### src/rtl/controlador_entrada.sv
// Purpose: answers the processor's IN request by latching the switch bank on a debounced key press.
// Latency: libera one cycle after PRESSIONA sees botao_db low; key edge to botao_db is 2 + DEBOUNCE_CYCLES edges.
// Backpressure: the processor stalls on wait_req until libera; no re-arm until wait_req drops.
module controlador_entrada #(
    parameter int DEBOUNCE_CYCLES = 50000,
    parameter int CNT_W           = 16,
    parameter bit SIGN_EXT        = 1'b0
) (
    input  logic        clk,
    input  logic        reset,
    input  logic        wait_req,
    input  logic        botao,
    input  logic [15:0] switches,
    output logic [31:0] dado_sw32,
    output logic        libera,
    output logic        aguardando
);

    typedef enum logic [2:0] {
        OCIOSO    = 3'd0,
        ARMA      = 3'd1,
        PRESSIONA = 3'd2,
        LIBERA    = 3'd3,
        CONCLUI   = 3'd4
    } estado_t;

    localparam logic [CNT_W-1:0] CNT_LAST = CNT_W'(DEBOUNCE_CYCLES - 1);
    localparam logic [CNT_W-1:0] CNT_MAX  = {CNT_W{1'b1}};

    logic             sync1_q, sync2_q;
    logic             botao_db_q, botao_db_d;
    logic [CNT_W-1:0] cnt_q, cnt_d;
    estado_t          estado_q, estado_d;
    logic [31:0]      dado_q, dado_d;
    logic [31:0]      sw_ext;

    // Two-flop synchronizer for the asynchronous key; idles at released (1).
    always_ff @(posedge clk) begin
        if (reset) begin
            sync1_q <= 1'b1;
            sync2_q <= 1'b1;
        end else begin
            sync1_q <= botao;
            sync2_q <= sync1_q;
        end
    end

    // Debounce: accept a new level only after it has differed for DEBOUNCE_CYCLES samples.
    always_comb begin
        botao_db_d = botao_db_q;
        cnt_d      = cnt_q;
        if (sync2_q == botao_db_q) begin
            cnt_d = '0;
        end else if (cnt_q == CNT_LAST) begin
            botao_db_d = sync2_q;
            cnt_d      = '0;
        end else if (cnt_q != CNT_MAX) begin
            cnt_d = cnt_q + 1'b1;
        end
    end

    // Debounce state registers.
    always_ff @(posedge clk) begin
        if (reset) begin
            botao_db_q <= 1'b1;
            cnt_q      <= '0;
        end else begin
            botao_db_q <= botao_db_d;
            cnt_q      <= cnt_d;
        end
    end

    // Switch word as the processor sees it: zero- or sign-extended from bit 15.
    always_comb begin
        sw_ext = {16'h0000, switches};
        if (SIGN_EXT) begin
            sw_ext = {{16{switches[15]}}, switches};
        end
    end

    // Request FSM: wait for a release, then a press; withdrawal of wait_req aborts.
    always_comb begin
        estado_d = estado_q;
        dado_d   = dado_q;
        case (estado_q)
            OCIOSO: begin
                if (wait_req) estado_d = ARMA;
            end
            ARMA: begin
                if (!wait_req)      estado_d = OCIOSO;
                else if (botao_db_q) estado_d = PRESSIONA;
            end
            PRESSIONA: begin
                if (!wait_req) begin
                    estado_d = OCIOSO;
                end else if (!botao_db_q) begin
                    estado_d = LIBERA;
                    dado_d   = sw_ext;
                end
            end
            LIBERA: begin
                estado_d = CONCLUI;
            end
            CONCLUI: begin
                if (!wait_req) estado_d = OCIOSO;
            end
            default: begin
                estado_d = OCIOSO;
            end
        endcase
    end

    // FSM state and latched data word.
    always_ff @(posedge clk) begin
        if (reset) begin
            estado_q <= OCIOSO;
            dado_q   <= '0;
        end else begin
            estado_q <= estado_d;
            dado_q   <= dado_d;
        end
    end

    assign dado_sw32  = dado_q;
    assign libera     = (estado_q == LIBERA);
    assign aguardando = (estado_q == ARMA) || (estado_q == PRESSIONA);

endmodule

### config.mk
export PLATFORM = ihp-sg13g2
export DESIGN_NAME = controlador_entrada
export DESIGN_NICKNAME = d
export VERILOG_FILES = /design/src/rtl/controlador_entrada.sv
export SDC_FILE = /design/constraint.sdc
export NUM_CORES = 1
export LEC_CHECK = 0
export ABC_CLOCK_PERIOD_IN_PS = 1800
export BUFFER_PORTS_ARGS = -buffer_cell sg13g2_buf_2
export CORE_MARGIN = 24
export CORE_UTILIZATION = 37
export CTS_CLUSTER_DIAMETER = 30
export CTS_CLUSTER_SIZE = 8
export DETAILED_ROUTE_END_ITERATION = 16
export PLACE_DENSITY = 0.68
export SKIP_LAST_GASP = 1
export SLEW_MARGIN = 10
export SYNTH_ARGS = -nofsm -noshare
export SYNTH_HDL_FRONTEND = slang
export SYNTH_SLANG_ARGS = --single-unit
### constraint.sdc
create_clock -name clk -period 1.8 [get_ports clk]
set_input_delay 0.09 -clock clk [delete_from_list [all_inputs] [get_ports clk]]
set_output_delay 0.09 -clock clk [all_outputs]
set_load 0.02 [all_outputs]
==> metrics.yaml, run 1 <==
synth_area_leaders: "dfrbpq_1, nand2_1, a21oi_1, buf_1, nor2_1"
status: "finished, final reports clean"
fin_crit_ns: 1.21
area_growth_pct: 21.8
synthCells: 208
initial_utilization_pct: 39.0
ys_seq_area_share_pct: 55.4
ys_ff_latch: 38
layout.nets: 313
cap_violations: 0
r2r_start: "cnt_q[1]"
cts_root_buf: "buf_4"
power_density_nw_per_um2: 384
fin_skew_ns: 0.00509
max_freq_ghz: 0.827
swShare_pct: 14.7
ant_nets: 0
wl_metal4_um: 18
fillers: 510
cts_buffers: 9
drc_errors: 0
die_h_um: 143
viasPerCell: 4.86
min_from: "switches[7]"
wl_metal3_mm: 2.60
critPathBufInv: 0
holdWs_ns: 0.0340
required_ns: 1.91
ys_warn_count: 1
critPathTopFamily: "simple AND/OR/NAND/NOR gates"
slew_headroom_pct: 87.2
clkTransAtPathRegs_ns: 0.04
clk_latency_ns: 0.22
p_leak_nw: 295
portBuffers: 37
wl_per_cell_um: 20.4
worstPathMaxFanout: 5
synth_area_sq_um: 3360
hold_end: "dado_sw32[7]"
critical_path_class: "register to register"
synth_top_area_cell: "dfrbpq_1"
dp_hpwl_mm: 4.82
via_count: 1424
fin_setup_tns_ns: 0
reg2regPathDepth: 5
gr-total-overflow: 0
p_int_mw: 1.34
grt_usage_pct: 4.04
worstHoldPathType: "input pin to register"
min_path_cells: 3
cts_setup_buffers: 0
post-synth-top-count-cell: "dfrbpq_1"
cts_resized: 0
h-tree-depth: 3
grt_pass1_wl_mm: 8.94
max-vdd-ir-drop_uv: 3290
critPathArrivalTime_ns: 1.32
cp-end-kind: "register"
metal2_length_mm: 3.35
avgSynthCellArea_sq_um: 16.2
cts_tree: "built"
period_share_pct: 67.2
drive_gt1_share_pct: 17.1
dieArea_sq_um: 20500
stdcell_area_sq_um: 4090
grt_pass1_vias: 1468
synthTopCellsByCount: "dfrbpq_1, nand2_1, a21oi_1"
timing.final.hold_violations: 0
rsz0062_at_grt: "no"
cts.sinks: 38
grt_max_degree: 9
max-clock-path-buffers: 2
yosysTopAreaCellShare_pct: 55.4
r2r_slack_ns: 0.59
routed_wl_mm: 5.97
tightest_slew_ns: 0.320
rows: 24
ff_latch_area_sq_um: 1860
cp_slowest_cell: "nor4_1"
pwr-share-comb_pct: 3.5
ios: 54
tap-cell-count: 0
path_cells: "nand4_1, nor4_1, nand3_1, nor2_1, nor3_1"
multi_input_area_sq_um: 1250
gp_congestion: 0.504
placed_cell_area_sq_um: 3950
core_area_sq_um: 8620
n_antenna_cell: 0
start_kind: "register"
finalSetupViolCount: 0
r2r_end: "cnt_q[14]"
drv_fanout: 0
max_stage_delay_ns: 0.34
dr.first_iter.drc_count: 53
synth.distinct_cells: 27
first_pass_iters: 4
synthFlopType: "dfrbpq_1"
highest_layer: "Metal4"
seq_power_share_pct: 72.5
slew_violations: 0
die_w_um: 143
antenna_found_initial: 0
power.share.clock_pct: 24.0
hold_buffers: 0
power_switching_mw: 0.232
## metrics by stage
step,setup WS (ns),power (mW),cells,utilization (%)
6_report,0.591,1.57,293,47.5
5_1_grt,0.463,1.63,293,47.5
4_1_cts,0.586,1.59,293,47.5
3_5_place_dp,0.605,1.21,282,45.8
3_3_place_gp,0.634,1.21,282,45.8
2_1_floorplan,0.741,1.20,260,-
## layer usage
layer | vias to the layer above | track usage [%]
Metal5 | - | 0
Metal4 | 0 | 0
Metal3 | 7 | 6.42
Metal2 | 608 | 10.2
Metal1 | 809 | -
## state kept, by name, summed over array words and instances, names as in the netlist
signal and count:
botao_db_q 1, cnt_q 16, dado_sw32 16, estado_q 3, sync1_q 1, sync2_q 1
## tightest hold or removal path, delay by kind of cell
kind / cells / cell delay, ns
AO/OA/AOI/OAI: 1 / 0.05
AND/OR/NAND/NOR: 1 / 0.03
buffers and inverters: 1 / 0.06
## cell type report
type	count	area share, %
multi-input cells	136	30.6
repair buffers	47	9.97
inverters	7	0.931
flip-flops and latches	38	45.5
clock buffers	9	3.19
clock inverters	2	0.266
tie cells	54	9.57
## cell usage in the layout (no fill, tap or decap)
cell type	Yosys	routed
buf_2	3	37
dfrbpq_1	38	38
nor4_1	6	6
nor3_2	2	2
nor3_1	6	6
nand4_1	3	3
or2_1	5	5
and3_1	1	1
inv_1	7	9
mux2_1	1	1
nand2b_1	3	3
xnor2_1	9	9
and4_1	1	1
buf_4	1	9
nor2_2	2	2
nand3_1	6	6
nand2_1	36	36
xor2_1	2	2
nand3b_1	2	2
o21ai_1	1	1
a21oi_1	25	25
and2_1	2	2
buf_1	21	10
nor2b_1	3	3
tielo	1	16
nor2_1	20	20
tiehi	1	38
## power groups by stage
stage | Clock [mW] | Sequential (mW) | Combinational, mW
floorplan | 0 | 1.15 | 0.0415
global placement | 0 | 1.15 | 0.0532
detailed placement | 0 | 1.15 | 0.0536
CTS | 0.394 | 1.14 | 0.0537
global route | 0.423 | 1.14 | 0.0630
finish | 0.377 | 1.14 | 0.0558
## cell families (layout without fill, tap and decap cells)
family          after synthesis  after routing  share of synthesized area, %
other cells                   2             54                         0.432
mux                           1              1                         0.540
xor+xnor                     11             11                          4.75
buf+inv                      32             65                          6.91
simple gates                 98             98                          24.9
compound gates               26             26                          7.02
flops                        38             38                          55.4
## worst max-delay path by stage
stage,startpoint,end,slack (ns),cells after the start
final,cnt_q[1],cnt_q[14],0.59,5
after global routing,cnt_q[6],cnt_q[10],0.46,6
after CTS,cnt_q[1],cnt_q[14],0.59,5
after detailed placement,cnt_q[1],cnt_q[14],0.61,5
after global placement,cnt_q[6],cnt_q[3],0.63,6
after floorplan,cnt_q[1],cnt_q[12],0.74,6
Power figures use the tool's default switching activity.
==> inputs of run 2 (changes only) <==
--- a/config.mk
+++ b/config.mk
@@ -5,14 +5,14 @@
 export SDC_FILE = /design/constraint.sdc
 export NUM_CORES = 1
 export LEC_CHECK = 0
-export ABC_CLOCK_PERIOD_IN_PS = 1800
+export ABC_CLOCK_PERIOD_IN_PS = 1100
 export BUFFER_PORTS_ARGS = -buffer_cell sg13g2_buf_2
 export CORE_MARGIN = 24
 export CORE_UTILIZATION = 37
 export CTS_CLUSTER_DIAMETER = 30
 export CTS_CLUSTER_SIZE = 8
 export DETAILED_ROUTE_END_ITERATION = 16
-export PLACE_DENSITY = 0.68
+export PLACE_DENSITY = 0.7
 export SKIP_LAST_GASP = 1
 export SLEW_MARGIN = 10
 export SYNTH_ARGS = -nofsm -noshare
==> constraint.sdc (replaced) <==
create_clock -name clk -period 1.1 [get_ports clk]
set_input_delay 0.055 -clock clk [delete_from_list [all_inputs] [get_ports clk]]
set_output_delay 0.055 -clock clk [all_outputs]
set_load 0.02 [all_outputs]
==> run 2 against run 1 <==
Core utilization up 5.1 points; via count rose by 8.1%; worst setup slack got worse by 0.57 ns; total power grew 65%; hold slack worse by 0.028 ns; critical path depth grew 1; global-route usage increased by 0.15 points; routed wire length increased by 8.6%; cell count is 9.6% higher; maximum frequency increased by 13%; sequential share of layout area fell by 4.4 points; clock power is 61% higher; largest power group unchanged.
==> metrics.yaml, run 2 (synthesis results as in run 1) <==
dr.first_iter.drc_count: 52  # -1.9%
area_growth_pct: 34.9
viasPerCell: 4.80  # -1.3%
metal2_length_mm: 3.79  # +13%
first_pass_iters: 4  # unchanged
ant_nets: 0  # unchanged
critPathArrivalTime_ns: 1.17  # -0.15 ns
cts_tree: "built"
reg2regPathDepth: 6  # +1
cts_root_buf: "buf_4"
drv_fanout: 0  # unchanged
mostFrequentLayoutCell: "buf_2"
min_path_cells: 3  # unchanged
tightest_slew_ns: 0.197  # -0.123 ns
ff_latch_area_sq_um: 1860  # about the same
fillers: 515  # +0.98%
cp-end-kind: "register"
cts.sinks: 38  # unchanged
gr-total-overflow: 0  # unchanged
slew_violations: 0  # unchanged
cap_violations: 0  # unchanged
status: "finished, final reports clean"
tap-cell-count: 0  # unchanged
max_freq_ghz: 0.931  # +13%
fin_skew_ns: 0.00448  # -0.000614 ns
via_count: 1540  # +8.1%
ios: 54  # unchanged
max-clock-path-buffers: 2  # unchanged
worstHoldPathType: "input pin to register"
period_share_pct: 97.7  # +31 points
r2r_slack_ns: 0.03  # -0.57 ns
metal4_usage_pct: 0  # unchanged
multi_input_area_sq_um: 1340  # +7.1%
clkTransAtPathRegs_ns: 0.04  # about the same
wl_metal4_um: 44  # +140%
power.total_mw: 2.60  # +65%
drive_gt1_share_pct: 22.7  # +5.7 points
stdcell_area_sq_um: 4530  # +11%
portBuffers: 37  # unchanged
clk_latency_ns: 0.22  # about the same
r2r_start: "cnt_q[12]"
grt_pass1_wl_mm: 9.54  # +6.7%
min_from: "switches[12]"
hold_end: "dado_sw32[12]"
power_density_nw_per_um2: 573  # +49%
dieArea_sq_um: 20500  # unchanged
layout_common_cells: "buf_2, tiehi, dfrbpq_1"
initial_utilization_pct: 39.0  # unchanged
cts_buffers: 9  # unchanged
h-tree-depth: 3  # unchanged
fin_crit_ns: 1.07  # -0.135 ns
start_kind: "register"
rows: 24  # unchanged
rsz0062_at_grt: "yes"
routed_wl_mm: 6.48  # +8.6%
metal3_usage_pct: 6.60  # +0.18 points
critical_path_class: "register to register"
metal2_usage_pct: 10.6  # +0.48 points
drc_errors: 0  # unchanged
r2r_end: "cnt_q[12]"
required_ns: 1.20  # -0.71 ns
p_leak_nw: 271  # -8.0%
n_antenna_cell: 0  # unchanged
slew_headroom_pct: 92.1  # +4.9 points
antenna_found_initial: 0  # unchanged
core_area_sq_um: 8620  # unchanged
wl_metal3_mm: 2.65  # +1.7%
layout.nets: 341  # +8.9%
die_w_um: 143  # unchanged
gp_congestion: 0.533  # +5.7%
die_h_um: 143  # unchanged
max-vdd-ir-drop_uv: 5910  # +80%
timing.final.hold_violations: 0  # unchanged
dp_hpwl_mm: 4.99  # +3.5%
grt_max_degree: 9  # unchanged
wl_per_cell_um: 20.2  # -0.88%
gr-max-usage-layer: "Metal2"
worstPathMaxFanout: 7  # +2
placed_cell_area_sq_um: 4070  # +3.1%
grt_usage_pct: 4.19  # +0.15 points
finalSetupViolCount: 0  # unchanged
grt_pass1_vias: 1621  # +10%
[run 2: changes by cell type in the layout (fill, tap and decap cells not counted), sizes merged]
cell | previous run | this run
dlygate4sd3 | 0 | 10
buf | 56 | 74
[run 2: power breakdown]
group	total [mW]	switching (mW)	internal [mW]
sequential	1.86	0.00219	1.86
combinational	0.123	0.0714	0.0519
clock	0.607	0.302	0.305
[run 2: what timing repair did]
item	in CTS	in global routing
cloned	0	0
endpoints found under the hold margin	8	1
gates resized for setup	0	21
setup buffers	1	3
endpoints found under the setup margin	16	17
pin swaps	1	10
hold buffers	9	1
[run 2: worst max-delay path by stage]
stage                         start   endpoint  slack (ns)  cells past startpoint
after detailed placement   cnt_q[8]   cnt_q[4]       -0.03                      7
after global routing       cnt_q[7]  cnt_q[11]       -0.05                      6
final                     cnt_q[12]  cnt_q[12]        0.03                      6
after floorplan            cnt_q[1]  cnt_q[12]        0.04                      6
after global placement     cnt_q[8]   cnt_q[2]       -0.02                      7
after CTS                  cnt_q[0]  cnt_q[14]        0.01                      6
[run 2: layer usage]
layer,vias up,part of all wire [%]
Metal4,0,0.68
Metal2,662,58
Metal3,8,41
Metal1,870,-
Metal5,-,0
[run 2: cell type report]
class	count	area share [%]
clock inverter	2	0.240
multi-input combinational	136	29.6
clock buffer	9	2.88
inverter	7	0.841
timing repair buffer	75	16.7
sequential	38	41.1
tie	54	8.65
[run 2: stage by stage]
stage / setup slack [ns] / util (%) / instances / hold slack [ns] / TNS, ns
2_1_floorplan: 0.0411 / - / 260 / 0.157 / 0
3_3_place_gp: -0.0218 / 47.2 / 296 / 0.221 / -0.152
3_5_place_dp: -0.0294 / 47.2 / 296 / 0.222 / -0.242
4_1_cts: 0.0110 / 50.7 / 317 / 0.00119 / 0
5_1_grt: -0.0501 / 52.6 / 321 / 0.00254 / -0.610
6_report: 0.0255 / 52.6 / 321 / 0.00632 / 0
[run 2: worst max-delay path: stages, from the launching register on]
cell,delay [ns]
dfrbpq_1,0.23
nand3_1,0.17
nor3_2,0.20
buf_8,0.14
nor4_2,0.05
xnor2_1,0.11
nor2_1,0.06
==> inputs of run 3 (changes only) <==
--- a/config.mk
+++ b/config.mk
@@ -12,7 +12,6 @@
 export CTS_CLUSTER_DIAMETER = 30
 export CTS_CLUSTER_SIZE = 8
 export DETAILED_ROUTE_END_ITERATION = 16
-export PLACE_DENSITY = 0.7
 export SKIP_LAST_GASP = 1
 export SLEW_MARGIN = 10
 export SYNTH_ARGS = -nofsm -noshare
==> run 3 against run 2 <==
Die area unchanged; worst setup slack worse by 0.0072 ns; combinational power hardly changed; sequential share of layout area rose by 0.24 points; count of clock-buffer cells in the layout is the same; global-route usage increased by 0.22 points; total power barely moved; register-to-register slack is essentially flat; sequential power hardly changed.
==> metrics.yaml, run 3 (synthesis results as in run 1) <==
drc_errors: 0  # unchanged
min_from: "switches[1]"
r2r_end: "botao_db_q"
wl_metal3_mm: 2.65  # about the same
viasPerCell: 4.85  # +1.1%
grt_usage_pct: 4.42  # +0.22 points
max-clock-path-buffers: 2  # unchanged
gp_congestion: 0.515  # -3.3%
max_stage_delay_ns: 0.19  # -0.04 ns
mostFrequentLayoutCell: "buf_2"
finalSetupViolCount: 0  # unchanged
initial_utilization_pct: 39.0  # unchanged
layout_common_cells: "buf_2, tiehi, nand2_1"
cap_violations: 0  # unchanged
cts_root_buf: "buf_4"
slew_violations: 0  # unchanged
die_w_um: 143  # unchanged
critical_path_class: "register to register"
cp-end-kind: "register"
ios: 54  # unchanged
critPathTopFamily: "simple AND/OR/NAND/NOR gates"
first_pass_iters: 4  # unchanged
ant_nets: 0  # unchanged
h-tree-depth: 3  # unchanged
fin_skew_ns: 0.00481  # +0.000334 ns
grt_pass1_wl_mm: 9.97  # +4.5%
dr.first_iter.drc_count: 62  # +19%
period_share_pct: 98.3  # +0.66 points
cts_buffers: 9  # unchanged
cts_tree: "built"
worstHoldPathType: "input pin to register"
dp_hpwl_mm: 5.12  # +2.6%
max_freq_ghz: 0.924  # -0.67%
holdWs_ns: 0.00770  # +0.00138 ns
drive_gt1_share_pct: 20.6  # -2.1 points
r2r_start: "cnt_q[11]"
min_path_cells: 3  # unchanged
area_growth_pct: 34.6
critPathArrivalTime_ns: 1.18  # about the same
tightest_slew_ns: 0.200  # +0.00273 ns
worstPathMaxFanout: 2  # -5
via_count: 1576  # +2.3%
layout.nets: 345  # +1.2%
p_leak_nw: 269  # -0.84%
rsz0062_at_grt: "yes"
clkTransAtPathRegs_ns: 0.04  # about the same
cts.sinks: 38  # unchanged
required_ns: 1.20  # about the same
gr-total-overflow: 0  # unchanged
critPathBufInv: 2  # +1
wl_per_cell_um: 20.4  # +1.1%
n_antenna_cell: 0  # unchanged
power.total_mw: 2.60  # about the same
metal2_length_mm: 3.82  # +0.90%
cp_slowest_cell: "nand4_1"
antenna_found_initial: 0  # unchanged
routed_wl_mm: 6.64  # +2.4%
tap-cell-count: 0  # unchanged
reg2regPathDepth: 6  # unchanged
timing.final.hold_violations: 0  # unchanged
grt_pass1_vias: 1618  # -0.19%
wl_metal4_um: 164  # +270%
r2r_slack_ns: 0.02  # about the same
slew_headroom_pct: 92.0  # -0.11 points
path_cells: "buf_1, nor4_2, nand4_1, buf_1, mux2_1, or2_1"
start_kind: "register"
power_density_nw_per_um2: 574  # +0.25%
drv_fanout: 0  # unchanged
max-vdd-ir-drop_uv: 4980  # -16%
cp_common_cell: "buf_1"
fin_crit_ns: 1.08  # +0.00721 ns
hold_end: "dado_sw32[1]"
dieArea_sq_um: 20500  # unchanged
grt_max_degree: 9  # unchanged
portBuffers: 37  # unchanged
status: "finished, final reports clean"
core_area_sq_um: 8620  # unchanged
rows: 24  # unchanged
clk_latency_ns: 0.22  # about the same
die_h_um: 143  # unchanged
[run 3: worst max-delay path by stage]
stage          startpoint         end  slack (ns)  cells after the start
2_1_floorplan    cnt_q[1]   cnt_q[12]        0.04                      6
3_3_place_gp     cnt_q[8]   cnt_q[14]      -0.007                      7
3_5_place_dp     cnt_q[1]    cnt_q[9]      -0.003                      5
4_1_cts          cnt_q[1]    cnt_q[9]       -0.01                      5
5_1_grt          cnt_q[7]    cnt_q[8]       -0.06                      6
6_report        cnt_q[11]  botao_db_q        0.02                      6
[run 3: final cells by class]
cell class / count / area [sq um]
Inverter: 7 / 38.1
Multi-Input combinational cell: 136 / 1320
Clock buffer: 9 / 131
Tie cell: 54 / 392
Timing Repair Buffer: 79 / 766
Clock inverter: 2 / 10.9
Fill cell: 521 / 4100
Sequential cell: 38 / 1870
[run 3: power by group]
part | internal [mW] | switching [mW] | total [mW]
registers | 1.86 | 0.00237 | 1.87
clock network | 0.305 | 0.306 | 0.612
logic | 0.0500 | 0.0697 | 0.120
[run 3: through the flow]
stage	worst slack, ns	cells	util [%]	instance area (sq um)	TNS, ns
CTS	-0.0129	317	50.6	4370	-0.0301
detailed placement	-0.00254	295	47.0	4050	-0.00254
floorplan	0.0411	260	-	3740	0
finish	0.0183	325	52.5	4520	0
global route	-0.0648	325	52.5	4520	-0.568
global placement	-0.00721	295	47.0	4050	-0.00721
[run 3: what timing repair did]
item,in CTS,in global routing
hold endpoints to repair,10,0
setup buffers,1,8
gates resized for setup,1,17
setup endpoints to repair,4,24
pin swaps,1,14
hold buffers,10,0
[run 3: layer usage]
metal | share of wire (%) | vias up | global-route usage [%]
Metal3 | 40 | 27 | 6.69
Metal2 | 58 | 674 | 11.5
Metal1 | - | 875 | -
Metal4 | 2.5 | 0 | 0
Metal5 | 0 | - | 0
[run 3: worst reg2reg max path, stage delays in order (launching register included)]
cell and delay, ns:
dfrbpq_1 0.18, buf_1 0.10, nor4_2 0.15, nand4_1 0.19, buf_1 0.12, mux2_1 0.12
or2_1 0.10
